Note: the PDK is modified. The flow below ran on ASAP7 with modified .lib files, in which the cells' delays, pin capacitances and power were randomly rescaled. The results are therefore not those of the original ASAP7. The other PDK files (.lef, .gds, wire RC) are unchanged.

[src/rtl/mem_port_arbiter_pkg.sv]
// Shared definitions for the memory port arbiter: state encodings, owner select
// constants and the round-robin owner choice.
package mem_port_arbiter_pkg;

    localparam logic [1:0] ST_IDLE  = 2'd0;
    localparam logic [1:0] ST_OWN_A = 2'd1;
    localparam logic [1:0] ST_OWN_B = 2'd2;

    localparam logic OWNER_A = 1'b0;
    localparam logic OWNER_B = 1'b1;

    // With both ports requesting, the port that did not own the memory last wins.
    function automatic logic pick_owner(
        input logic a_req,
        input logic b_req,
        input logic last_owner
    );
        if (a_req && b_req) begin
            return ~last_owner;
        end
        return b_req ? OWNER_B : OWNER_A;
    endfunction

    function automatic logic [1:0] owner_state(input logic owner);
        return (owner == OWNER_B) ? ST_OWN_B : ST_OWN_A;
    endfunction

endpackage

[src/rtl/mem_port_arbiter_mux.sv]
// 32-bit 2:1 datapath mux steered by the arbiter owner select.
module Mux32Bit2To1
    import mem_port_arbiter_pkg::*;
(
    input  logic [31:0] in_a,
    input  logic [31:0] in_b,
    input  logic        sel,
    output logic [31:0] out_y
);

    assign out_y = (sel == OWNER_B) ? in_b : in_a;

endmodule

[src/rtl/mem_port_arbiter.sv]
// Round-robin arbiter sharing one single-ported memory between instruction fetch
// (port A) and data access (port B), with variable-latency handshake and timeout.
module mem_port_arbiter
    import mem_port_arbiter_pkg::*;
#(
    parameter int unsigned TIMEOUT = 16,
    parameter logic        FIRST_B = 1'b0
) (
    input  logic        Clk,
    input  logic        Reset_n,
    input  logic        a_req,
    input  logic [31:0] a_addr,
    output logic        a_done,
    output logic        a_err,
    output logic [31:0] a_rdata,
    input  logic        b_req,
    input  logic [31:0] b_addr,
    input  logic        b_we,
    input  logic [31:0] b_wdata,
    output logic        b_done,
    output logic        b_err,
    output logic [31:0] b_rdata,
    output logic        mem_en,
    output logic        mem_we,
    output logic [31:0] mem_addr,
    output logic [31:0] mem_wdata,
    input  logic [31:0] mem_rdata,
    input  logic        mem_ready,
    output logic        mux_sel
);

    localparam int unsigned CNT_W = (TIMEOUT > 2) ? $clog2(TIMEOUT) : 1;
    localparam logic [CNT_W-1:0] CNT_MAX = CNT_W'(TIMEOUT - 1);

    logic [1:0]       state_q, state_d;
    logic             mux_sel_q, mux_sel_d;
    logic             last_owner_q, last_owner_d;
    logic [CNT_W-1:0] cnt_q, cnt_d;
    logic             a_done_q, a_done_d;
    logic             a_err_q, a_err_d;
    logic             b_done_q, b_done_d;
    logic             b_err_q, b_err_d;
    logic [31:0]      a_rdata_q, a_rdata_d;
    logic [31:0]      b_rdata_q, b_rdata_d;

    logic own_a;
    logic own_b;
    logic other_req;
    logic grant_owner;

    assign own_a       = (state_q == ST_OWN_A);
    assign own_b       = (state_q == ST_OWN_B);
    assign other_req   = own_b ? a_req : b_req;
    assign grant_owner = pick_owner(a_req, b_req, last_owner_q);

    always_comb begin
        state_d      = state_q;
        mux_sel_d    = mux_sel_q;
        last_owner_d = last_owner_q;
        cnt_d        = cnt_q;
        a_done_d     = 1'b0;
        a_err_d      = 1'b0;
        b_done_d     = 1'b0;
        b_err_d      = 1'b0;
        a_rdata_d    = a_rdata_q;
        b_rdata_d    = b_rdata_q;

        case (state_q)
            ST_IDLE: begin
                // mem_ready is ignored here; mux_sel keeps the last owner until a grant.
                if (a_req || b_req) begin
                    state_d   = owner_state(grant_owner);
                    mux_sel_d = grant_owner;
                    cnt_d     = '0;
                end
            end

            ST_OWN_A, ST_OWN_B: begin
                if (mem_ready) begin
                    if (own_b) begin
                        b_rdata_d = mem_rdata;
                        b_done_d  = 1'b1;
                    end else begin
                        a_rdata_d = mem_rdata;
                        a_done_d  = 1'b1;
                    end
                    last_owner_d = own_b;
                    cnt_d        = '0;
                    // Hand straight over to a waiting port so mem_en never drops.
                    if (other_req) begin
                        state_d   = owner_state(~own_b);
                        mux_sel_d = ~own_b;
                    end else begin
                        state_d = ST_IDLE;
                    end
                end else if (cnt_q == CNT_MAX) begin
                    if (own_b) begin
                        b_err_d = 1'b1;
                    end else begin
                        a_err_d = 1'b1;
                    end
                    last_owner_d = own_b;
                    cnt_d        = '0;
                    state_d      = ST_IDLE;
                end else begin
                    cnt_d = cnt_q + CNT_W'(1);
                end
            end

            default: begin
                state_d = ST_IDLE;
                cnt_d   = '0;
            end
        endcase
    end

    always_ff @(posedge Clk or negedge Reset_n) begin
        if (!Reset_n) begin
            state_q      <= ST_IDLE;
            mux_sel_q    <= FIRST_B;
            last_owner_q <= ~FIRST_B;
            cnt_q        <= '0;
            a_done_q     <= 1'b0;
            a_err_q      <= 1'b0;
            b_done_q     <= 1'b0;
            b_err_q      <= 1'b0;
            a_rdata_q    <= '0;
            b_rdata_q    <= '0;
        end else begin
            state_q      <= state_d;
            mux_sel_q    <= mux_sel_d;
            last_owner_q <= last_owner_d;
            cnt_q        <= cnt_d;
            a_done_q     <= a_done_d;
            a_err_q      <= a_err_d;
            b_done_q     <= b_done_d;
            b_err_q      <= b_err_d;
            a_rdata_q    <= a_rdata_d;
            b_rdata_q    <= b_rdata_d;
        end
    end

    assign mem_en  = own_a | own_b;
    assign mem_we  = own_b & b_we;
    assign mux_sel = mux_sel_q;
    assign a_done  = a_done_q;
    assign a_err   = a_err_q;
    assign b_done  = b_done_q;
    assign b_err   = b_err_q;
    assign a_rdata = a_rdata_q;
    assign b_rdata = b_rdata_q;

    Mux32Bit2To1 u_addr_mux (
        .in_a  (a_addr),
        .in_b  (b_addr),
        .sel   (mux_sel_q),
        .out_y (mem_addr)
    );

    // Port A never writes, so its write-data leg is tied off.
    Mux32Bit2To1 u_wdata_mux (
        .in_a  ('0),
        .in_b  (b_wdata),
        .sel   (mux_sel_q),
        .out_y (mem_wdata)
    );

endmodule

[config.mk]
export PLATFORM = asap7
export DESIGN_NAME = mem_port_arbiter
export DESIGN_NICKNAME = d
export VERILOG_FILES = /design/src/rtl/mem_port_arbiter_pkg.sv /design/src/rtl/mem_port_arbiter_mux.sv /design/src/rtl/mem_port_arbiter.sv
export SDC_FILE = /design/constraint.sdc
export NUM_CORES = 1
export LEC_CHECK = 0
export CORE_UTILIZATION = 50
export CORNER = WC
export CTS_CLUSTER_SIZE = 8
export DETAILED_ROUTE_END_ITERATION = 16
export DONT_BUFFER_PORTS = 1
export PLACE_DENSITY_LB_ADDON = 0.12
export SKIP_LAST_GASP = 1
export SLEW_MARGIN = 20
export SYNTH_ARGS = -nofsm -noshare
export SYNTH_HDL_FRONTEND = slang
export SYNTH_SLANG_ARGS = --single-unit
export WC_NLDM_LIB_FILES = /design/modified/asap7sc7p5t_AO_RVT_SS_nldm_211120.lib /design/modified/asap7sc7p5t_INVBUF_RVT_SS_nldm_220122.lib /design/modified/asap7sc7p5t_OA_RVT_SS_nldm_211120.lib /design/modified/asap7sc7p5t_SIMPLE_RVT_SS_nldm_211120.lib /design/modified/asap7sc7p5t_SEQ_RVT_SS_nldm_220123.lib
[constraint.sdc]
# times in ps, capacitances in fF
create_clock -name Clk -period 530 [get_ports Clk]
set_input_delay 26.5 -clock Clk [delete_from_list [all_inputs] [get_ports Clk]]
set_output_delay 26.5 -clock Clk [all_outputs]
set_load 3 [all_outputs]
[asap7_excerpts/config.mk]
# Some lines of asap7/config.mk
# A value set with ?= is a default, which the design's own settings replace.
export DONT_USE_CELLS          = *x1p*_ASAP7* *xp*_ASAP7*
export DONT_USE_CELLS          += SDF* ICG*
export PLACE_DENSITY ?= 0.60
export MIN_ROUTING_LAYER       ?= M2
export MIN_CLK_ROUTING_LAYER   ?= M4
export MAX_ROUTING_LAYER       ?= M7
[asap7_excerpts/tech.lef]
# Some lines of asap7/lef/asap7_tech_1x_201209.lef
LAYER M1
  TYPE ROUTING ;
  DIRECTION VERTICAL ;
  PITCH 0.036 ;
  WIDTH 0.018 ;
END M1
LAYER M2
  TYPE ROUTING ;
  DIRECTION HORIZONTAL ;
  WIDTH 0.018 ;
  PITCH 0.045 0.036 ;
END M2
LAYER M3
  TYPE ROUTING ;
  DIRECTION VERTICAL ;
  PITCH 0.036 ;
  WIDTH 0.018 ;
END M3
LAYER M4
  TYPE ROUTING ;
  DIRECTION HORIZONTAL ;
  PITCH 0.048 ;
  WIDTH 0.024 ;
END M4
LAYER M5
  TYPE ROUTING ;
  DIRECTION VERTICAL ;
  PITCH 0.048 ;
  WIDTH 0.024 ;
END M5
LAYER M6
  TYPE ROUTING ;
  DIRECTION HORIZONTAL ;
  PITCH 0.064 ;
  WIDTH 0.032 ;
END M6
LAYER M7
  TYPE ROUTING ;
  DIRECTION VERTICAL ;
  PITCH 0.064 ;
  WIDTH 0.032 ;
  TYPE ROUTING ;
  DIRECTION VERTICAL ;
END M7
# Some lines of asap7/lef/asap7sc7p5t_28_R_1x_220121a.lef
SITE asap7sc7p5t
  CLASS CORE ;
  SIZE 0.054 BY 0.270 ;
END asap7sc7p5t
[asap7_excerpts/setRC.tcl]
# Some lines of asap7/setRC.tcl
# kohm/um and fF/um, for estimates until the routed wires are extracted.
set_layer_rc -layer M2 -resistance 4.62311E-02 -capacitance 1.84542E-01
set_layer_rc -layer M3 -resistance 3.63251E-02 -capacitance 1.53955E-01
set_layer_rc -layer M4 -resistance 2.03083E-02 -capacitance 1.89434E-01
set_layer_rc -layer M5 -resistance 1.93005E-02 -capacitance 1.71593E-01
set_layer_rc -layer M6 -resistance 1.18619E-02 -capacitance 1.76146E-01
set_layer_rc -layer M7 -resistance 1.25311E-02 -capacitance 1.47030E-01
set_wire_rc -signal -resistance 3.23151E-02 -capacitance 1.73323E-01
set_wire_rc -clock -resistance 5.13971E-02 -capacitance 1.44549E-01
[asap7_excerpts/modified/cells.lib]
/* modified .lib: these are not the original PDK's values */
/* Excerpt of the modified library that the flow read. It holds, for a selection of cell families,
   the type with the most total area after synthesis of run 1. It also covers part of the worst
   setup path after layout of run 1. Some of that path's arcs have their delay table, with only the
   index points near the path's slews and loads. Where several tables fit an arc's edges, the
   slowest sets its delay; tables that set no delay on this path are left out. The other tables are
   samples, cut to their first index points. All files have the units and conditions of the first.
   Other cells, attributes and tables are omitted. */
/* /design/modified/asap7sc7p5t_AO_RVT_SS_nldm_211120.lib (modified) */
library (asap7sc7p5t_AO_RVT_SS_nldm_211120) {
  delay_model : table_lookup;
  capacitive_load_unit (1,ff);
  leakage_power_unit : "1pW";
  time_unit : "1ps";
  voltage_unit : "1V";
  input_threshold_pct_fall : 50;
  input_threshold_pct_rise : 50;
  nom_voltage : 0.63;
  output_threshold_pct_fall : 50;
  output_threshold_pct_rise : 50;
  slew_lower_threshold_pct_fall : 10;
  slew_lower_threshold_pct_rise : 10;
  slew_upper_threshold_pct_fall : 90;
  slew_upper_threshold_pct_rise : 90;
  lu_table_template (delay_template_7x7_x1) {
    variable_1 : input_net_transition;
    variable_2 : total_output_net_capacitance;
  }
  power_lut_template (power_template_7x7_x1) {
    variable_1 : input_transition_time;
    variable_2 : total_output_net_capacitance;
  }
  cell (AO21x1_ASAP7_75t_R) {
    area : 0.08748;
    leakage_power () {
      value : 1292.41;
    }
    pin (Y) {
      direction : output;
      function : "(A1 * A2) + (B)";
      max_capacitance : 46.08;
      internal_power () {
        related_pin : "B";
        when : "(!A1 * !A2)";
        rise_power (power_template_7x7_x1) {
          index_1 ("5, 10");
          index_2 ("0.72, 1.44, 2.88");
          values ( \
            "0.0602742, 0.0622515, 0.0637626", \
            "0.0585283, 0.060582, 0.0622359" \
          );
        }
      }
    }
    pin (A1) {
      direction : input;
      capacitance : 0.545376;
    }
    pin (A2) {
      direction : input;
      capacitance : 0.559947;
    }
    pin (B) {
      direction : input;
      capacitance : 0.560889;
    }
  }
  cell (AO21x2_ASAP7_75t_R) {
    area : 0.10206;
    pin (Y) {
      direction : output;
      function : "(A1 * A2) + (B)";
      max_capacitance : 92.16;
      timing () {
        related_pin : "B";
        timing_sense : positive_unate;
        timing_type : combinational;
        when : "(!A1 * A2)";
        cell_fall (delay_template_7x7_x1) {
          index_1 ("5, 10, 20, 40");
          index_2 ("2.88, 5.76");
          values ( \
            "66.9742, 80.3216", \
            "68.9438, 82.2874", \
            "72.5583, 85.9153", \
            "80.0978, 93.3621" \
          );
        }
      }
    }
    pin (A1) {
      direction : input;
      capacitance : 0.54585;
    }
    pin (A2) {
      direction : input;
      capacitance : 0.561467;
    }
    pin (B) {
      direction : input;
      capacitance : 0.562105;
    }
  }
}
/* /design/modified/asap7sc7p5t_INVBUF_RVT_SS_nldm_220122.lib (modified) */
library (asap7sc7p5t_INVBUF_RVT_SS_nldm_211120) {
  lu_table_template (delay_template_7x7_x1) {
    variable_1 : input_net_transition;
    variable_2 : total_output_net_capacitance;
  }
  cell (BUFx12f_ASAP7_75t_R) {
    area : 0.26244;
    pin (Y) {
      direction : output;
      function : "A";
      max_capacitance : 368.64;
      timing () {
        related_pin : "A";
        timing_sense : positive_unate;
        timing_type : combinational;
        cell_fall (delay_template_7x7_x1) {
          index_1 ("20, 40");
          index_2 ("5.76, 11.52, 23.04");
          values ( \
            "40.9736, 45.8815, 54.0646", \
            "50.6263, 55.6469, 63.882" \
          );
        }
      }
    }
    pin (A) {
      direction : input;
      capacitance : 2.067;
    }
  }
  cell (BUFx2_ASAP7_75t_R) {
    area : 0.0729;
    leakage_power () {
      value : 1678.45;
    }
    pin (Y) {
      direction : output;
      function : "A";
      max_capacitance : 92.16;
    }
    pin (A) {
      direction : input;
      capacitance : 0.481175;
    }
  }
  cell (BUFx6f_ASAP7_75t_R) {
    area : 0.1458;
    pin (Y) {
      direction : output;
      function : "A";
      max_capacitance : 184.32;
      timing () {
        related_pin : "A";
        timing_sense : positive_unate;
        timing_type : combinational;
        cell_fall (delay_template_7x7_x1) {
          index_1 ("40, 80, 160");
          index_2 ("5.76, 11.52");
          values ( \
            "55.1256, 63.0442", \
            "69.7729, 78.1639", \
            "89.1602, 98.1346" \
          );
        }
      }
    }
    pin (A) {
      direction : input;
      capacitance : 1.06328;
    }
  }
  cell (INVx1_ASAP7_75t_R) {
    area : 0.04374;
    leakage_power () {
      value : 806.16;
    }
    pin (Y) {
      direction : output;
      function : "!A";
      max_capacitance : 46.08;
      timing () {
        related_pin : "A";
        timing_sense : negative_unate;
        timing_type : combinational;
        cell_rise (delay_template_7x7_x1) {
          index_1 ("5, 10");
          index_2 ("0.72, 1.44, 2.88");
          values ( \
            "9.83667, 14.4771, 23.6399", \
            "11.5884, 16.2608, 25.4342" \
          );
        }
      }
    }
    pin (A) {
      direction : input;
      capacitance : 0.491951;
    }
  }
}
/* /design/modified/asap7sc7p5t_OA_RVT_SS_nldm_211120.lib (modified) */
library (asap7sc7p5t_OA_RVT_SS_nldm_211120) {
  lu_table_template (delay_template_7x7_x1) {
    variable_1 : input_net_transition;
    variable_2 : total_output_net_capacitance;
  }
  cell (OAI21x1_ASAP7_75t_R) {
    area : 0.11664;
    leakage_power () {
      value : 2157.41;
    }
    pin (Y) {
      direction : output;
      function : "(!A1 * !A2) + (!B)";
      max_capacitance : 46.08;
      timing () {
        related_pin : "A1";
        timing_sense : negative_unate;
        timing_type : combinational;
        cell_rise (delay_template_7x7_x1) {
          index_1 ("5, 10, 20");
          index_2 ("0.72, 1.44");
          values ( \
            "21.6103, 28.2973", \
            "23.6277, 30.283", \
            "27.9542, 34.6262" \
          );
        }
      }
    }
    pin (A1) {
      direction : input;
      capacitance : 0.976828;
    }
    pin (A2) {
      direction : input;
      capacitance : 0.830649;
    }
    pin (B) {
      direction : input;
      capacitance : 1.10918;
    }
  }
}
/* /design/modified/asap7sc7p5t_SIMPLE_RVT_SS_nldm_211120.lib (modified) */
library (asap7sc7p5t_SIMPLE_RVT_SS_nldm_211120) {
  lu_table_template (delay_template_7x7_x1) {
    variable_1 : input_net_transition;
    variable_2 : total_output_net_capacitance;
  }
  power_lut_template (power_template_7x7_x1) {
    variable_1 : input_transition_time;
    variable_2 : total_output_net_capacitance;
  }
  cell (AND2x2_ASAP7_75t_R) {
    area : 0.08748;
    pin (Y) {
      direction : output;
      function : "(A * B)";
      max_capacitance : 92.16;
      timing () {
        related_pin : "A";
        timing_sense : positive_unate;
        timing_type : combinational;
        cell_fall (delay_template_7x7_x1) {
          index_1 ("20, 40");
          index_2 ("1.44, 2.88, 5.76");
          values ( \
            "30.7151, 34.8965, 41.9532", \
            "37.234, 41.3998, 48.4842" \
          );
        }
      }
    }
    pin (A) {
      direction : input;
      capacitance : 0.54147;
    }
    pin (B) {
      direction : input;
      capacitance : 0.593369;
    }
  }
  cell (AND4x1_ASAP7_75t_R) {
    area : 0.10206;
    leakage_power () {
      value : 719.368;
    }
    pin (Y) {
      direction : output;
      function : "(A * B * C * D)";
      max_capacitance : 46.08;
      internal_power () {
        related_pin : "D";
        rise_power (power_template_7x7_x1) {
          index_1 ("5, 10, 20");
          index_2 ("0.72, 1.44, 2.88");
          values ( \
            "0.0802904, 0.0825126, 0.0854049", \
            "0.0784794, 0.0804921, 0.0834326", \
            "0.0757607, 0.0778048, 0.08065" \
          );
        }
      }
    }
    pin (A) {
      direction : input;
      capacitance : 0.669204;
    }
    pin (B) {
      direction : input;
      capacitance : 0.618239;
    }
    pin (C) {
      direction : input;
      capacitance : 0.613844;
    }
    pin (D) {
      direction : input;
      capacitance : 0.637042;
    }
  }
  cell (NAND2x1_ASAP7_75t_R) {
    area : 0.08748;
    leakage_power () {
      value : 846.517;
    }
    pin (Y) {
      direction : output;
      function : "(!A) + (!B)";
      max_capacitance : 46.08;
      timing () {
        related_pin : "A";
        timing_sense : negative_unate;
        timing_type : combinational;
        cell_rise (delay_template_7x7_x1) {
          index_1 ("5, 10, 20");
          index_2 ("0.72, 1.44, 2.88");
          values ( \
            "19.3231, 25.4502, 37.4463", \
            "21.4456, 27.6253, 39.6712", \
            "26.0124, 32.1546, 44.2008" \
          );
        }
      }
    }
    pin (A) {
      direction : input;
      capacitance : 0.767666;
    }
    pin (B) {
      direction : input;
      capacitance : 0.767289;
    }
  }
  cell (NOR2x1_ASAP7_75t_R) {
    area : 0.08748;
    leakage_power () {
      value : 1271.38;
    }
    pin (Y) {
      direction : output;
      function : "(!A * !B)";
      max_capacitance : 46.08;
      timing () {
        related_pin : "A";
        timing_sense : negative_unate;
        timing_type : combinational;
        cell_rise (delay_template_7x7_x1) {
          index_1 ("5, 10, 20");
          index_2 ("0.72, 1.44");
          values ( \
            "21.6143, 28.8219", \
            "24.144, 31.4052", \
            "28.5234, 35.8388" \
          );
        }
      }
    }
    pin (A) {
      direction : input;
      capacitance : 1.15645;
    }
    pin (B) {
      direction : input;
      capacitance : 1.17545;
    }
  }
  cell (OR3x2_ASAP7_75t_R) {
    area : 0.10206;
    leakage_power () {
      value : 1512.36;
    }
    pin (Y) {
      direction : output;
      function : "(A) + (B) + (C)";
      max_capacitance : 92.16;
      timing () {
        related_pin : "A";
        timing_sense : positive_unate;
        timing_type : combinational;
        cell_rise (delay_template_7x7_x1) {
          index_1 ("5, 10");
          index_2 ("1.44, 2.88, 5.76");
          values ( \
            "21.918, 27.1099, 36.6524", \
            "23.6691, 28.8038, 38.3697" \
          );
        }
      }
    }
    pin (A) {
      direction : input;
      capacitance : 0.57173;
    }
    pin (B) {
      direction : input;
      capacitance : 0.52911;
    }
    pin (C) {
      direction : input;
      capacitance : 0.559828;
    }
  }
  cell (TIEHIx1_ASAP7_75t_R) {
    area : 0.04374;
    leakage_power () {
      value : 0.620686;
    }
    pin (H) {
      direction : output;
      function : "1";
    }
  }
  cell (XNOR2x1_ASAP7_75t_R) {
    area : 0.17496;
    leakage_power () {
      value : 3090.98;
    }
    pin (Y) {
      direction : output;
      function : "(A * B) + (!A * !B)";
      max_capacitance : 46.08;
      timing () {
        related_pin : "A";
        timing_sense : positive_unate;
        timing_type : combinational;
        when : "B";
        cell_rise (delay_template_7x7_x1) {
          index_1 ("5, 10, 20");
          index_2 ("0.72, 1.44, 2.88");
          values ( \
            "34.2741, 38.4039, 45.1729", \
            "36.0164, 40.0502, 47.0671", \
            "40.1854, 44.0705, 50.9229" \
          );
        }
      }
    }
    pin (A) {
      direction : input;
      capacitance : 1.25379;
    }
    pin (B) {
      direction : input;
      capacitance : 1.26173;
    }
  }
}
/* /design/modified/asap7sc7p5t_SEQ_RVT_SS_nldm_220123.lib (modified) */
library (asap7sc7p5t_SEQ_RVT_SS_nldm_220123) {
  lu_table_template (delay_template_7x7) {
    variable_1 : input_net_transition;
    variable_2 : total_output_net_capacitance;
  }
  power_lut_template (passive_power_template_7x1) {
    variable_1 : input_transition_time;
  }
  cell (DFFASRHQNx1_ASAP7_75t_R) {
    area : 0.37908;
    leakage_power () {
      value : 2242.46;
    }
    pin (QN) {
      direction : output;
      function : "IQN";
      max_capacitance : 46.08;
      timing () {
        related_pin : "CLK";
        timing_sense : non_unate;
        timing_type : rising_edge;
        cell_fall (delay_template_7x7) {
          index_1 ("40, 80, 160");
          index_2 ("0.72, 1.44");
          values ( \
            "130.826, 144.009", \
            "146.358, 159.592", \
            "168.467, 181.68" \
          );
        }
      }
    }
    pin (CLK) {
      direction : input;
      capacitance : 0.503419;
      internal_power () {
        when : "(!D * !RESETN * !SETN * !QN)";
        rise_power (passive_power_template_7x1) {
          index_1 ("5, 10");
          values ( \
            "0.233495, 0.231766" \
          );
        }
      }
    }
    pin (D) {
      direction : input;
      capacitance : 0.612261;
    }
    pin (RESETN) {
      direction : input;
      capacitance : 0.816669;
    }
    pin (SETN) {
      direction : input;
      capacitance : 1.19064;
    }
    ff (IQN,IQNN) {
      clear : "!SETN";
      clocked_on : "CLK";
      next_state : "!D";
      preset : "!RESETN";
    }
  }
}
Results with the modified .lib:
# ---- Word-level counts from Yosys, hierarchy flattened
# Index checks and enable logic that the tools add are counted.
dict set report classes {
  addsub 1
  eq_ne 7
  n_mux 36
  bitwise 4
  reduce_logical 11
}
# operator n
set ops {}
lappend ops {{2-to-1 mux 32 bit} 2}
lappend ops {{2-to-1 mux 1 bit} 22}
lappend ops {{2-to-1 mux 2 bit} 6}
lappend ops {{2-to-1 mux 4 bit} 3}
lappend ops {{one-hot mux 4 bit (2 select lines)} 1}
lappend ops {{inequality test 2 bit (second input constant)} 3}
lappend ops {{AND reduction 3 bit} 2}
lappend ops {{adder 4 x 1 -> 4 bit (second input constant)} 1}
lappend ops {{== test 4 bit (second input constant)} 1}
lappend ops {{one-hot mux 2 bit (2 select lines)} 1}
lappend ops {{AND reduction 2 bit} 2}
lappend ops {{AND reduction 4 bit} 1}
lappend ops {{nonzero test 2 bit} 2}
lappend ops {{inequality test 3 bit (second input constant)} 1}
lappend ops {{== test 2 x 1 -> 1 bit (second input constant)} 1}
lappend ops {{== test 2 bit (second input constant)} 1}
lappend ops {{logical NOT 2 bit} 1}
lappend ops {{inverter 1 bit} 2}
lappend ops {{one-hot mux 1 bit (2 select lines)} 1}
lappend ops {{OR reduction 2 bit} 1}
lappend ops {{bitwise AND 1 bit} 1}
lappend ops {{logical AND 1 bit} 1}
lappend ops {{logical OR 1 bit} 1}
lappend ops {{bitwise OR 1 bit} 1}
dict set report totals {
  reg_bits 76
  inputBits 134
}

# ---- Logic depth before layout (Yosys ltp)
# Gate-level depths: netlist of run 1.
dict set report logic_depth {
  depth_word 6
  depth_mapped 5
}

# ---- Cells and area by module
# From an unflattened synthesis of run 1, not the netlist that was laid out.
dict set report unflattened {
  cells_unflattened 481
  area_unflattened_um2 65.362
}
# mod instances cells_each area_per_inst_um2 seq_area_each_um2
set by_module_without_submodules {}
lappend by_module_without_submodules {mem_port_arbiter 1 339 51.394 28.810}
lappend by_module_without_submodules {Mux32Bit2To1 2 71 6.984 0.000}

# ---- Least setup slack after synthesis of run 1
# No wires, ideal clock.
dict set report synth_timing {
  path_type {reg-to-output}
  from {register mux_sel_q (netlist: mux_sel)}
  to {output mem_addr[24]}
  t_arrival_ps 410.8
  required_ps 503.5
  path_slack_ps 92.7
  path_stages_with_launch 5
  cell_sequence {DFFASRHQNx1 -> INVx1 -> BUFx2 -> BUFx2 -> AO21x1}
}
dict set report synth_between {
  elab_chain_cells 1
}
# element line
set synth_rtl {}
lappend synth_rtl {{from (decl)} mem_port_arbiter.sv:36} ;# logic mux_sel_q, mux_sel_d;
lappend synth_rtl {{from (signal assigned)} mem_port_arbiter.sv:131} ;# mux_sel_q <= mux_sel_d;
lappend synth_rtl {{2-to-1 mux 32 bit} mem_port_arbiter_mux.sv:11} ;# assign out_y = (sel == OWNER_B) ? in_b : in_a;
lappend synth_rtl {{to (decl)} mem_port_arbiter.sv:25} ;# output logic [31:0] mem_addr,
# No other way between the ends.

# ---- Final worst setup path of run 1
dict set report layout_timing {
  from {register mux_sel_q (netlist: mux_sel)}
  to {output mem_addr[7]}
}
# The elaborated chain is that of the path after synthesis.

# ---- The excerpt's cells in the synthesized netlist of run 1
# lib_cell n total_area_um2
set synth_cell_usage {}
lappend synth_cell_usage {DFFASRHQNx1 76 28.810}
lappend synth_cell_usage {AO21x1 97 8.486}
lappend synth_cell_usage {AND4x1 65 6.634}
lappend synth_cell_usage {AND2x2 66 5.774}
lappend synth_cell_usage {INVx1 76 3.324}
lappend synth_cell_usage {BUFx2 21 1.531}
lappend synth_cell_usage {BUFx6f 8 1.166}
lappend synth_cell_usage {BUFx12f 1 0.262}
lappend synth_cell_usage {NAND2x1 3 0.262}
lappend synth_cell_usage {NOR2x1 3 0.262}
lappend synth_cell_usage {OAI21x1 2 0.233}
lappend synth_cell_usage {OR3x2 2 0.204}
lappend synth_cell_usage {XNOR2x1 1 0.175}
lappend synth_cell_usage {AO21x2 1 0.102}
lappend synth_cell_usage {TIEHIx1 1 0.044}
lappend synth_cell_usage {{other types (21)} 41 4.461}
lappend synth_cell_usage {total 464 61.732}

# ---- Worst setup path after layout of run 1, arc by arc
# Loads are pin plus wire capacitance. Wire resistance can move a delay away from a plain table lookup.
dict set report layout_launch {
  path_type {reg-to-output}
  launch_clk_at_ps 136.4
}
# lib_cell arc edges input_wire_delay_ps input_slew_ps fanout output_load_fF cell_delay_ps out_arrival_ps
set layout_path_arcs {}
lappend layout_path_arcs {DFFASRHQNx1 {CLK -> QN} {rise -> fall} 0.0 53.7 1 1.11 143.2 279.5}
lappend layout_path_arcs {BUFx6f {A -> Y} {fall -> fall} 0.1 56.0 4 8.32 64.1 343.7}
lappend layout_path_arcs {BUFx12f {A -> Y} {fall -> fall} 1.0 33.2 16 10.56 50.0 394.7}
lappend layout_path_arcs {AND2x2 {A -> Y} {fall -> fall} 1.4 27.7 1 0.66 31.0 427.1}
lappend layout_path_arcs {AO21x2 {B -> Y} {fall -> fall} 0.0 10.3 1 4.33 75.3 502.5}
dict set report layout_capture {
  t_arrival_ps 503.4
  required_ps 503.5
  path_slack_ps 0.1
}

Results with the modified .lib:
==> impl_metrics.csv, run 1 <==
group,metric,value,unit
run,maxCapViolCount,0,
routing,initialDrtViolationCount,124,
finish,fillCellCount,578,
worst_setup_path,r2r_start,"state_q[0]",
global_route,first_global_vias,4907,
logic_synthesis,post_synth_inst_count,464,
hold_path,min_from,"b_req",
placed_design,hpwl,1.19,mm
finish,drive_gt1_share,44.3,%
power,powerDensity,10100,nW/um^2
worst_setup_path,crit_path_cell_trace,"BUFx6f -> BUFx12f -> AND2x2 -> AO21x2",
floorplan,dieArea,172,sq um
sta,hold_ws,15.9,ps
worst_setup_path,startpoint_type,"flop",
global_route,grt_util_all_layers,11.8,%
worst_setup_path,path_max_fanout,16,
sta,timing.final.crit_share,100,%
sta,slew_headroom,26.1,%
clock_tree,clkTransAtPathRegs,54,ps
logic_synthesis,synth_largest_area_cell,"DFFASRHQNx1",
floorplan,die_h,13.1,um
logic_synthesis,ys_ff_latch,76,
power,leakage,615,nW
routing,viasPerCell,7.09,
worst_setup_path,endpoint_kind,"output port",
logic_synthesis,ys_warn_count,1,
finish,diodes,0,
logic_synthesis,netlist_top_cells_area,"DFFASRHQNx1, AO21x1, AND4x1",
clock_tree,numClockSinks,76,
clock_tree,max-clock-path-buffers,2,
logic_synthesis,yosysTopAreaCellShare,46.7,%
worst_setup_path,cp.required,503,ps
clock_tree,numCtsBuffers,9,
routing,drt_wl_total,1.81,mm
routing,m3_length,785,um
routing,drt_first_pass_iters,4,
sta,hold_violations,0,
sta,layout_min_cycle_time,530,ps
routing,drc_errors,0,
worst_setup_path,cp_slowest_cell,"DFFASRHQNx1",
worst_setup_path,critPathArrivalTime,503,ps
sta,tightest_slew,236,ps
floorplan,rows,40,
placed_design,io_buffers,0,
routing,wirelength_m2,565,um
worst_setup_path,crit_path_max_incr_delay,143,ps
sta,fin_skew,9.36,ps
global_route,grt_max_degree,77,
finish,final_cell_mix,"BUFx2, INVx1, DFFASRHQNx1, TIEHIx1, AND2x2",
finish,finalInstanceArea,80.3,sq um
finish,nets,826,
routing,m4WireLength,327,um
worst_setup_path,cp-startpoint,"mux_sel",
floorplan,core_area,120,sq um
logic_synthesis,yosysSeqAreaShare,46.7,%
sta,rsz0062_at_grt,"yes",
clock_tree,clk_root_buffer_cell,"BUFx4",
finish,mostFrequentLayoutCell,"BUFx2",
floorplan,start_util,51.6,%
logic_synthesis,syn_area,61.7,sq um
global_route,grt-ovfl-total,0,
worst_setup_path,criticalPathCategory,"flop to output port",
sta,clock.fmax,1.89,GHz
sta,setup_violations,0,
logic_synthesis,synth_cell_types,36,
routing,wl_per_cell,2.33,um
routing,via_count,5503,
finish,syn_to_final_growth,30.1,%
clock_tree,htree_levels,3,
placed_design,gp_congestion,0.660,
clock_tree,clk_latency,137,ps
global_route,grt_pass1_wl,2.62,mm
floorplan,io_pins,269,
routing,drt.antenna.violating_nets,0,
run_status,status,"completed",
floorplan,dieWidth,13.1,um
placed_design,placed_cell_area,64.5,sq um
clock_tree,tritoncts,"built",
power,irDropWorstVdd,5.77,mV
sta,maxSlewViolCount,0,
hold_path,hold_class,"input pin to flop",
logic_synthesis,avgSynthCellArea,0.133,sq um
-- cells by family after synthesis --
| family | Yosys count | share of synthesized area, % |
|---|---|---|
| compound gates | 112 | 17.0 |
| xor+xnor | 1 | 0.283 |
| buf+inv | 121 | 12.4 |
| flops | 76 | 46.7 |
| other cells | 1 | 0.0709 |
| simple gates | 153 | 23.6 |
-- final timing paths --
path,cells past startpoint,endpoint,slack (ps)
max,4,mem_addr[7],0.05
min,4,state_q[1],16
max in group asynchronous,4,last_owner_q,369
min in group asynchronous,4,b_err,25
min reg2reg,1,cnt_q[3],124
max reg2reg,5,mux_sel,10
-- stage by stage --
step / util, % / setup slack, ps / instances / power, mW / setup TNS, ps
final: 67.2 / 0.0532 / 776 / 0.811 / 0
after global routing: 67.2 / -15.6 / 776 / 0.838 / -356
after CTS: 64.1 / -13.1 / 734 / 0.789 / -121
after detailed placement: 54.0 / 30.7 / 590 / 0.639 / 0
after global placement: 54.0 / 42.9 / 590 / 0.637 / 0
after floorplan: - / 92.7 / 539 / 0.616 / 0
-- sequential cells by signal, summed over array words and instances (netlist names) --
signal,flops
mux_sel,1
cnt_q,4
b_rdata,32
a_rdata,32
a_err,1
b_err,1
state_q,2
a_done,1
last_owner_q,1
b_done,1
-- synth_stat cells --
cell	count
AND2x2	66
NAND2x1	3
OR2x2	1
AOI22x1	1
DFFASRHQNx1	76
OA33x2	1
AO32x1	2
TIEHIx1	1
OA21x2	2
OR3x1	2
AND3x1	6
OA31x2	1
XNOR2x1	1
BUFx12f	1
OAI21x1	2
AO21x1	97
INVx1	76
OR5x1	1
OA211x2	1
INVx4	1
BUFx2	21
INVx3	1
OR4x1	2
OAI22x1	1
NOR2x1	3
INVx2	2
AOI21x1	1
AO21x2	1
AND4x1	65
OR3x2	2
BUFx6f	8
AOI211x1	2
NOR3x1	1
NAND3x1	1
BUFx4f	4
BUFx3	7
-- metal layers --
metal / up-vias / track usage [%]
M1: 1924 / -
M2: 2752 / 24.5
M3: 636 / 20.8
M4: 189 / 8.54
M5: 2 / 5.31
M6: 0 / 0
M7: - / 0
-- layout make-up --
cell class	count	area, sq um	area share [%]
Clock buffer	13	1.62	2.01
Clock inverter	2	0.0875	0.109
Inverter	80	3.66	4.56
Multi-Input combinational cell	266	25.7	32.0
Sequential cell	76	28.8	35.9
Tap cell	80	2.33	2.90
Tie cell	76	3.32	4.14
Timing Repair Buffer	182	14.7	18.3
Timing Repair inverter	1	0.0583	0.0726
-- power breakdown --
group | internal (mW) | switching [mW] | total, mW
clock | 0.0441 | 0.0471 | 0.0913
combinational | 0.176 | 0.298 | 0.475
sequential | 0.226 | 0.0193 | 0.245
-- critical path, delay by kind of cell (launching register included) --
family,cells,cell delay (ps)
AND/OR/NAND/NOR,1,31
flip-flops,1,143
AO/OA/AOI/OAI,1,75
buffers and inverters,2,114
-- what timing repair did --
item,4_1_cts,5_1_grt
endpoints found under the setup margin,34,38
endpoints found under the hold margin,152,26
pin swaps,0,0
gates cloned,2,0
hold buffers,123,40
setup buffers,4,2
(Power assumes the default switching activity.)
==> run 2: changes to the inputs <==
- CORE_UTILIZATION: 50 -> 30
Results with the modified .lib:
==> run 2 against run 1 <==
  * The flow now finishes with violations (negative setup slack)
  * Worst hold slack worse by 4.9 ps
  * Clock skew down 0.39 ps
  * Routed wire length up 5.4%
  * Flip-flop and latch count unchanged
  * Power up 2.0%
  * Final area up 1.3%
  * Critical endpoint is now mem_addr[27]
  * Largest power group unchanged
==> impl_metrics.csv, run 2 (synthesis results as in run 1) <==
group,metric,value,unit
power,p_comb_share,58.0,%
sta,setup_tns,-4.31,ps
finish,diodes,0,
power,p_int,455,uW
sta,clock.fmax,1.87,GHz
floorplan,core_area,201,sq um
routing,viasPerCell,6.87,
run_status,violations,"negative setup slack",
routing,drt_first_pass_iters,4,
finish,drive_gt1_share,43.1,%
finish,utilization,40.5,%
placed_design,io_buffers,0,
routing,drt_wl_total,1.90,mm
finish,nets,806,
routing,drc_errors,0,
worst_setup_path,startpoint_type,"flop",
floorplan,io_pins,269,
power,powerDensity,10200,nW/um^2
placed_design,dp_cells,612,
finish,final_cell_mix,"BUFx2, DFFASRHQNx1, TIEHIx1, INVx1, AND2x2",
routing,wl_per_cell,2.44,um
worst_setup_path,endpoint_kind,"output port",
sta,layout_min_cycle_time,534,ps
worst_setup_path,path_max_fanout,66,
worst_setup_path,criticalPathCategory,"flop to output port",
clock_tree,max-clock-path-buffers,2,
finish,mostFrequentLayoutCell,"BUFx2",
sta,maxSlewViolCount,0,
finish,fillCellCount,1056,
clock_tree,clk_latency,140,ps
floorplan,dieArea,267,sq um
sta,rsz0062_at_grt,"yes",
global_route,grt-ovfl-total,0,
routing,drt.antenna.violating_nets,0,
sta,hold_violations,0,
power,switching_share,44.9,%
worst_setup_path,cp.required,503,ps
power,p_seq_share,29.7,%
sta,fin_skew,8.98,ps
global_route,grt_pass1_wl,2.71,mm
power,switching_power,371,uW
run,maxCapViolCount,0,
power,leakage,623,nW
sta,timing.final.crit_share,101,%
global_route,grt_util_all_layers,8.02,%
hold_path,hold_class,"input pin to flop",
clock_tree,clk_root_buffer_cell,"BUFx4",
clock_tree,numClockSinks,76,
run_status,status,"complete, but fails checks",
floorplan,rows,52,
global_route,grt_max_degree,77,
power,p_clk_share,12.3,%
finish,stdcell_count,781,
placed_design,hpwl,1.25,mm
floorplan,start_util,30.7,%
floorplan,dieWidth,16.3,um
global_route,first_global_vias,5004,
worst_setup_path,critPathArrivalTime,508,ps
clock_tree,tritoncts,"built",
clock_tree,htree_levels,3,
routing,via_count,5362,
sta,slew_headroom,35.6,%
sta,setup_violations,1,
clock_tree,numCtsBuffers,9,
sta,tightest_slew,206,ps
power,irDropWorstVdd,2.92,mV
routing,initialDrtViolationCount,97,
sta,setup_ws,-4.31,ps
finish,syn_to_final_growth,31.8,%
placed_design,gp_congestion,0.617,
placed_design,place_worst_setup_slack,11.1,ps
floorplan,die_h,16.3,um
clock_tree,clkTransAtPathRegs,55,ps
[run 2: what timing repair did]
| action | 4_1_cts | 5_1_grt |
|---|---|---|
| hold buffers | 129 | 2 |
| pin swaps | 0 | 3 |
| gates cloned | 1 | 3 |
| endpoints found under the setup margin | 34 | 69 |
| setup buffers | 7 | 10 |
| endpoints found under the hold margin | 152 | 14 |
[run 2: critical path, stage by stage (launching register included)]
cell         delay (ps)
DFFASRHQNx1         143
BUFx6f               64
INVx8                37
AO21x2               99
[run 2: final cells by class]
type	instances	area [sq um]	share of cell area [%]
sequential	76	28.8	35.4
multi-input combinational	266	25.8	31.7
timing repair buffer	163	14.7	18.1
inverter	80	3.70	4.55
tie	76	3.32	4.09
tap	104	3.03	3.73
clock buffer	12	1.59	1.95
clock inverter	4	0.379	0.466
[run 2: final timing paths]
path / from / to / cells past startpoint / slack, ps
min in group asynchronous: Reset_n / b_rdata[22] / 5 / 17
max in group asynchronous: Reset_n / last_owner_q / 6 / 356
hold / removal: b_req / state_q[1] / 4 / 11
setup / recovery: mux_sel / mem_addr[27] / 3 / -4
hold reg to reg: cnt_q[3] / cnt_q[3] / 1 / 127
setup reg to reg: state_q[1] / b_rdata[13] / 5 / 10
[run 2: per-stage QoR]
stage          instance area (sq um)  total power [mW]  hold WS (ps)
2_1_floorplan                   65.0             0.616         -33.9
3_3_place_gp                    65.2             0.640         -12.4
3_5_place_dp                    65.2             0.642         -14.8
4_1_cts                         78.7             0.798          1.66
5_1_grt                         81.4             0.859          1.20
6_report                        81.4             0.827          11.1
[run 2: per-layer routing]
layer / vias up / wire length [um] / share of wire, % / GRT usage (%)
M1: 1885 / - / - / -
M5: 10 / 127 / 6.7 / 3.55
M7: - / 0 / 0 / 0
M4: 168 / 283 / 15 / 4.81
M3: 475 / 829 / 44 / 14.5
M6: 6 / 13 / 0.68 / 0.596
M2: 2818 / 648 / 34 / 16.5
[run 2: power groups by stage]
stage / Sequential [mW] / Clock (mW) / Combinational [mW]
floorplan: 0.246 / 0 / 0.371
global placement: 0.251 / 0 / 0.389
detailed placement: 0.252 / 0 / 0.390
CTS: 0.246 / 0.104 / 0.448
global route: 0.249 / 0.108 / 0.502
finish: 0.246 / 0.102 / 0.480
==> run 3: changes to the inputs <==
- CELL_PAD_IN_SITES_DETAIL_PLACEMENT: default -> 1
- CELL_PAD_IN_SITES_GLOBAL_PLACEMENT: default -> 2
Results with the modified .lib:
==> run 3 against run 2 <==
  * The flow still finishes with violations (negative setup slack)
  * Clock skew fell by 0.96 ps
  * Non-clock buffer count rose by 31
  * Combinational power rose by 1%
  * Fmax rose by 0.64%
  * Worst hold slack improved by 4.1 ps
  * Sequential share of layout area fell by 0.51 points
  * Die area did not move
  * Setup slack improved by 3.4 ps
  * Register-to-register slack improved by 3 ps
  * Utilization rose by 0.60 points
  * First-iteration DRC count fell by 1.0%
  * Flip-flop and latch count did not move
==> impl_metrics.csv, run 3 (synthesis results as in run 1) <==
group,metric,value,unit
routing,drt.antenna.violating_nets,0,
finish,syn_to_final_growth,33.7,%
sta,rsz0062_at_grt,"yes",
routing,drt_first_pass_iters,4,
placed_design,place_worst_setup_slack,49.0,ps
sta,setup_tns,-1.18,ps
global_route,grt-ovfl-total,0,
run_status,status,"complete, but fails checks",
worst_setup_path,endpoint_kind,"output port",
global_route,grt_pass1_wl,2.82,mm
routing,initialDrtViolationCount,96,
sta,timing.final.crit_share,100,%
power,switching_share,45.0,%
clock_tree,clkTransAtPathRegs,55,ps
global_route,grt_util_all_layers,8.43,%
power,p_int,449,uW
worst_setup_path,crit_path_cell_trace,"BUFx6f -> BUFx12f -> AND2x2 -> AO21x2",
sta,hold_violations,0,
worst_setup_path,path_max_fanout,16,
clock_tree,tritoncts,"built",
sta,tightest_slew,213,ps
clock_tree,clk_latency,137,ps
worst_setup_path,cp.required,503,ps
clock_tree,numClockSinks,76,
placed_design,gp_congestion,0.551,
worst_setup_path,cp_slowest_cell,"DFFASRHQNx1",
routing,drc_errors,0,
clock_tree,max-clock-path-buffers,2,
worst_setup_path,criticalPathCategory,"flop to output port",
global_route,first_global_vias,5240,
global_route,grt_max_degree,76,
sta,layout_min_cycle_time,531,ps
finish,mostFrequentLayoutCell,"BUFx2",
worst_setup_path,r2r-end,"a_rdata[27]",
sta,clock.fmax,1.88,GHz
power,leakage,638,nW
routing,viasPerCell,6.70,
worst_setup_path,ff2ff_path_depth,6,
floorplan,start_util,30.7,%
sta,setup_ws,-0.906,ps
finish,nets,837,
power,power,817,uW
worst_setup_path,reg2reg_slack,13,ps
sta,slew_headroom,33.4,%
placed_design,placed_cell_area,65.2,sq um
worst_setup_path,crit_path_end,"mem_addr[17]",
floorplan,rows,52,
sta,maxSlewViolCount,0,
power,switching_power,368,uW
power,p_comb_share,59.6,%
power,powerDensity,9890,nW/um^2
finish,fillCellCount,1357,
worst_setup_path,startpoint_type,"flop",
run,maxCapViolCount,0,
hold_path,hold_class,"input pin to flop",
sta,fin_skew,8.02,ps
worst_setup_path,r2r_start,"state_q[1]",
run_status,violations,"negative setup slack",
clock_tree,clk_root_buffer_cell,"BUFx4",
finish,drive_gt1_share,45.0,%
clock_tree,numCtsBuffers,9,
worst_setup_path,critPathArrivalTime,504,ps
clock_tree,htree_levels,3,
routing,drt_wl_total,1.99,mm
sta,setup_violations,2,
worst_setup_path,crit_path_max_incr_delay,143,ps
worst_setup_path,cp-startpoint,"mux_sel",
finish,final_cell_mix,"BUFx2, INVx1, DFFASRHQNx1, TIEHIx1, AND2x2",
power,irDropWorstVdd,2.37,mV
floorplan,io_pins,269,
placed_design,hpwl,1.32,mm
floorplan,dieArea,267,sq um
finish,finalInstanceArea,82.6,sq um
power,p_seq_share,29.9,%
placed_design,io_buffers,0,
routing,wl_per_cell,2.46,um
power,p_clk_share,10.5,%
floorplan,core_area,201,sq um
routing,via_count,5434,
finish,diodes,0,
floorplan,dieWidth,16.3,um
floorplan,die_h,16.3,um
## run 3: layout make-up
class | instances | area [sq um] | share of cell area [%]
Tie cell | 76 | 3.32 | 4.03
Sequential cell | 76 | 28.8 | 34.9
Multi-Input combinational cell | 266 | 25.7 | 31.2
Timing Repair Buffer | 194 | 16.2 | 19.7
Clock inverter | 4 | 0.204 | 0.247
Inverter | 80 | 3.88 | 4.70
Tap cell | 104 | 3.03 | 3.67
Clock buffer | 11 | 1.33 | 1.61
## run 3: power groups by stage
stage / clock network [mW] / registers [mW] / logic, mW
global route: 0.0922 / 0.248 / 0.511
global placement: 0 / 0.250 / 0.392
finish: 0.0861 / 0.244 / 0.486
floorplan: 0 / 0.246 / 0.371
CTS: 0.0885 / 0.245 / 0.465
detailed placement: 0 / 0.251 / 0.395
## run 3: how the worst min path moves through the flow
stage	start	end	slack (ps)	cells after the start
2_1_floorplan	Reset_n	last_owner_q	-34	0
3_3_place_gp	Reset_n	last_owner_q	-14	0
3_5_place_dp	Reset_n	last_owner_q	-17	0
4_1_cts	mem_rdata[31]	b_rdata[31]	-99	2
5_1_grt	mem_ready	a_rdata[17]	6	3
6_report	mem_ready	a_rdata[17]	15	3
## run 3: timing repair
| action | CTS | global route |
|---|---|---|
| pin swaps | 1 | 2 |
| endpoints found under the hold margin | 151 | 27 |
| setup endpoints to repair | 34 | 57 |
| setup buffers | 3 | 4 |
| hold buffers | 127 | 44 |
| gates cloned | 1 | 1 |
## run 3: routing by layer
layer  GRT usage [%]  vias up  wire (um)
M7                 0        -          0
M6                 0        2          0
M5              3.95        2        148
M4              4.56      201        237
M3              16.4      413        932
M2              16.7     2870        676
M1                 -     1946          -
## run 3: through the flow
stage               hold WS [ps]  utilization (%)  std cells
floorplan                  -33.9                -        539
global placement           -13.7             32.5        614
detailed placement         -17.4             32.5        614
CTS                        -99.4             38.7        760
global route                6.20             41.1        811
finish                      15.2             41.1        811
## run 3: worst max-delay path, delay by kind of cell, from the launching register on
family	cells	cell delay, ps
DFF	1	143
AOI/OAI and AO/OA	1	72
buffers and inverters	2	116
and+or+nand+nor	1	32
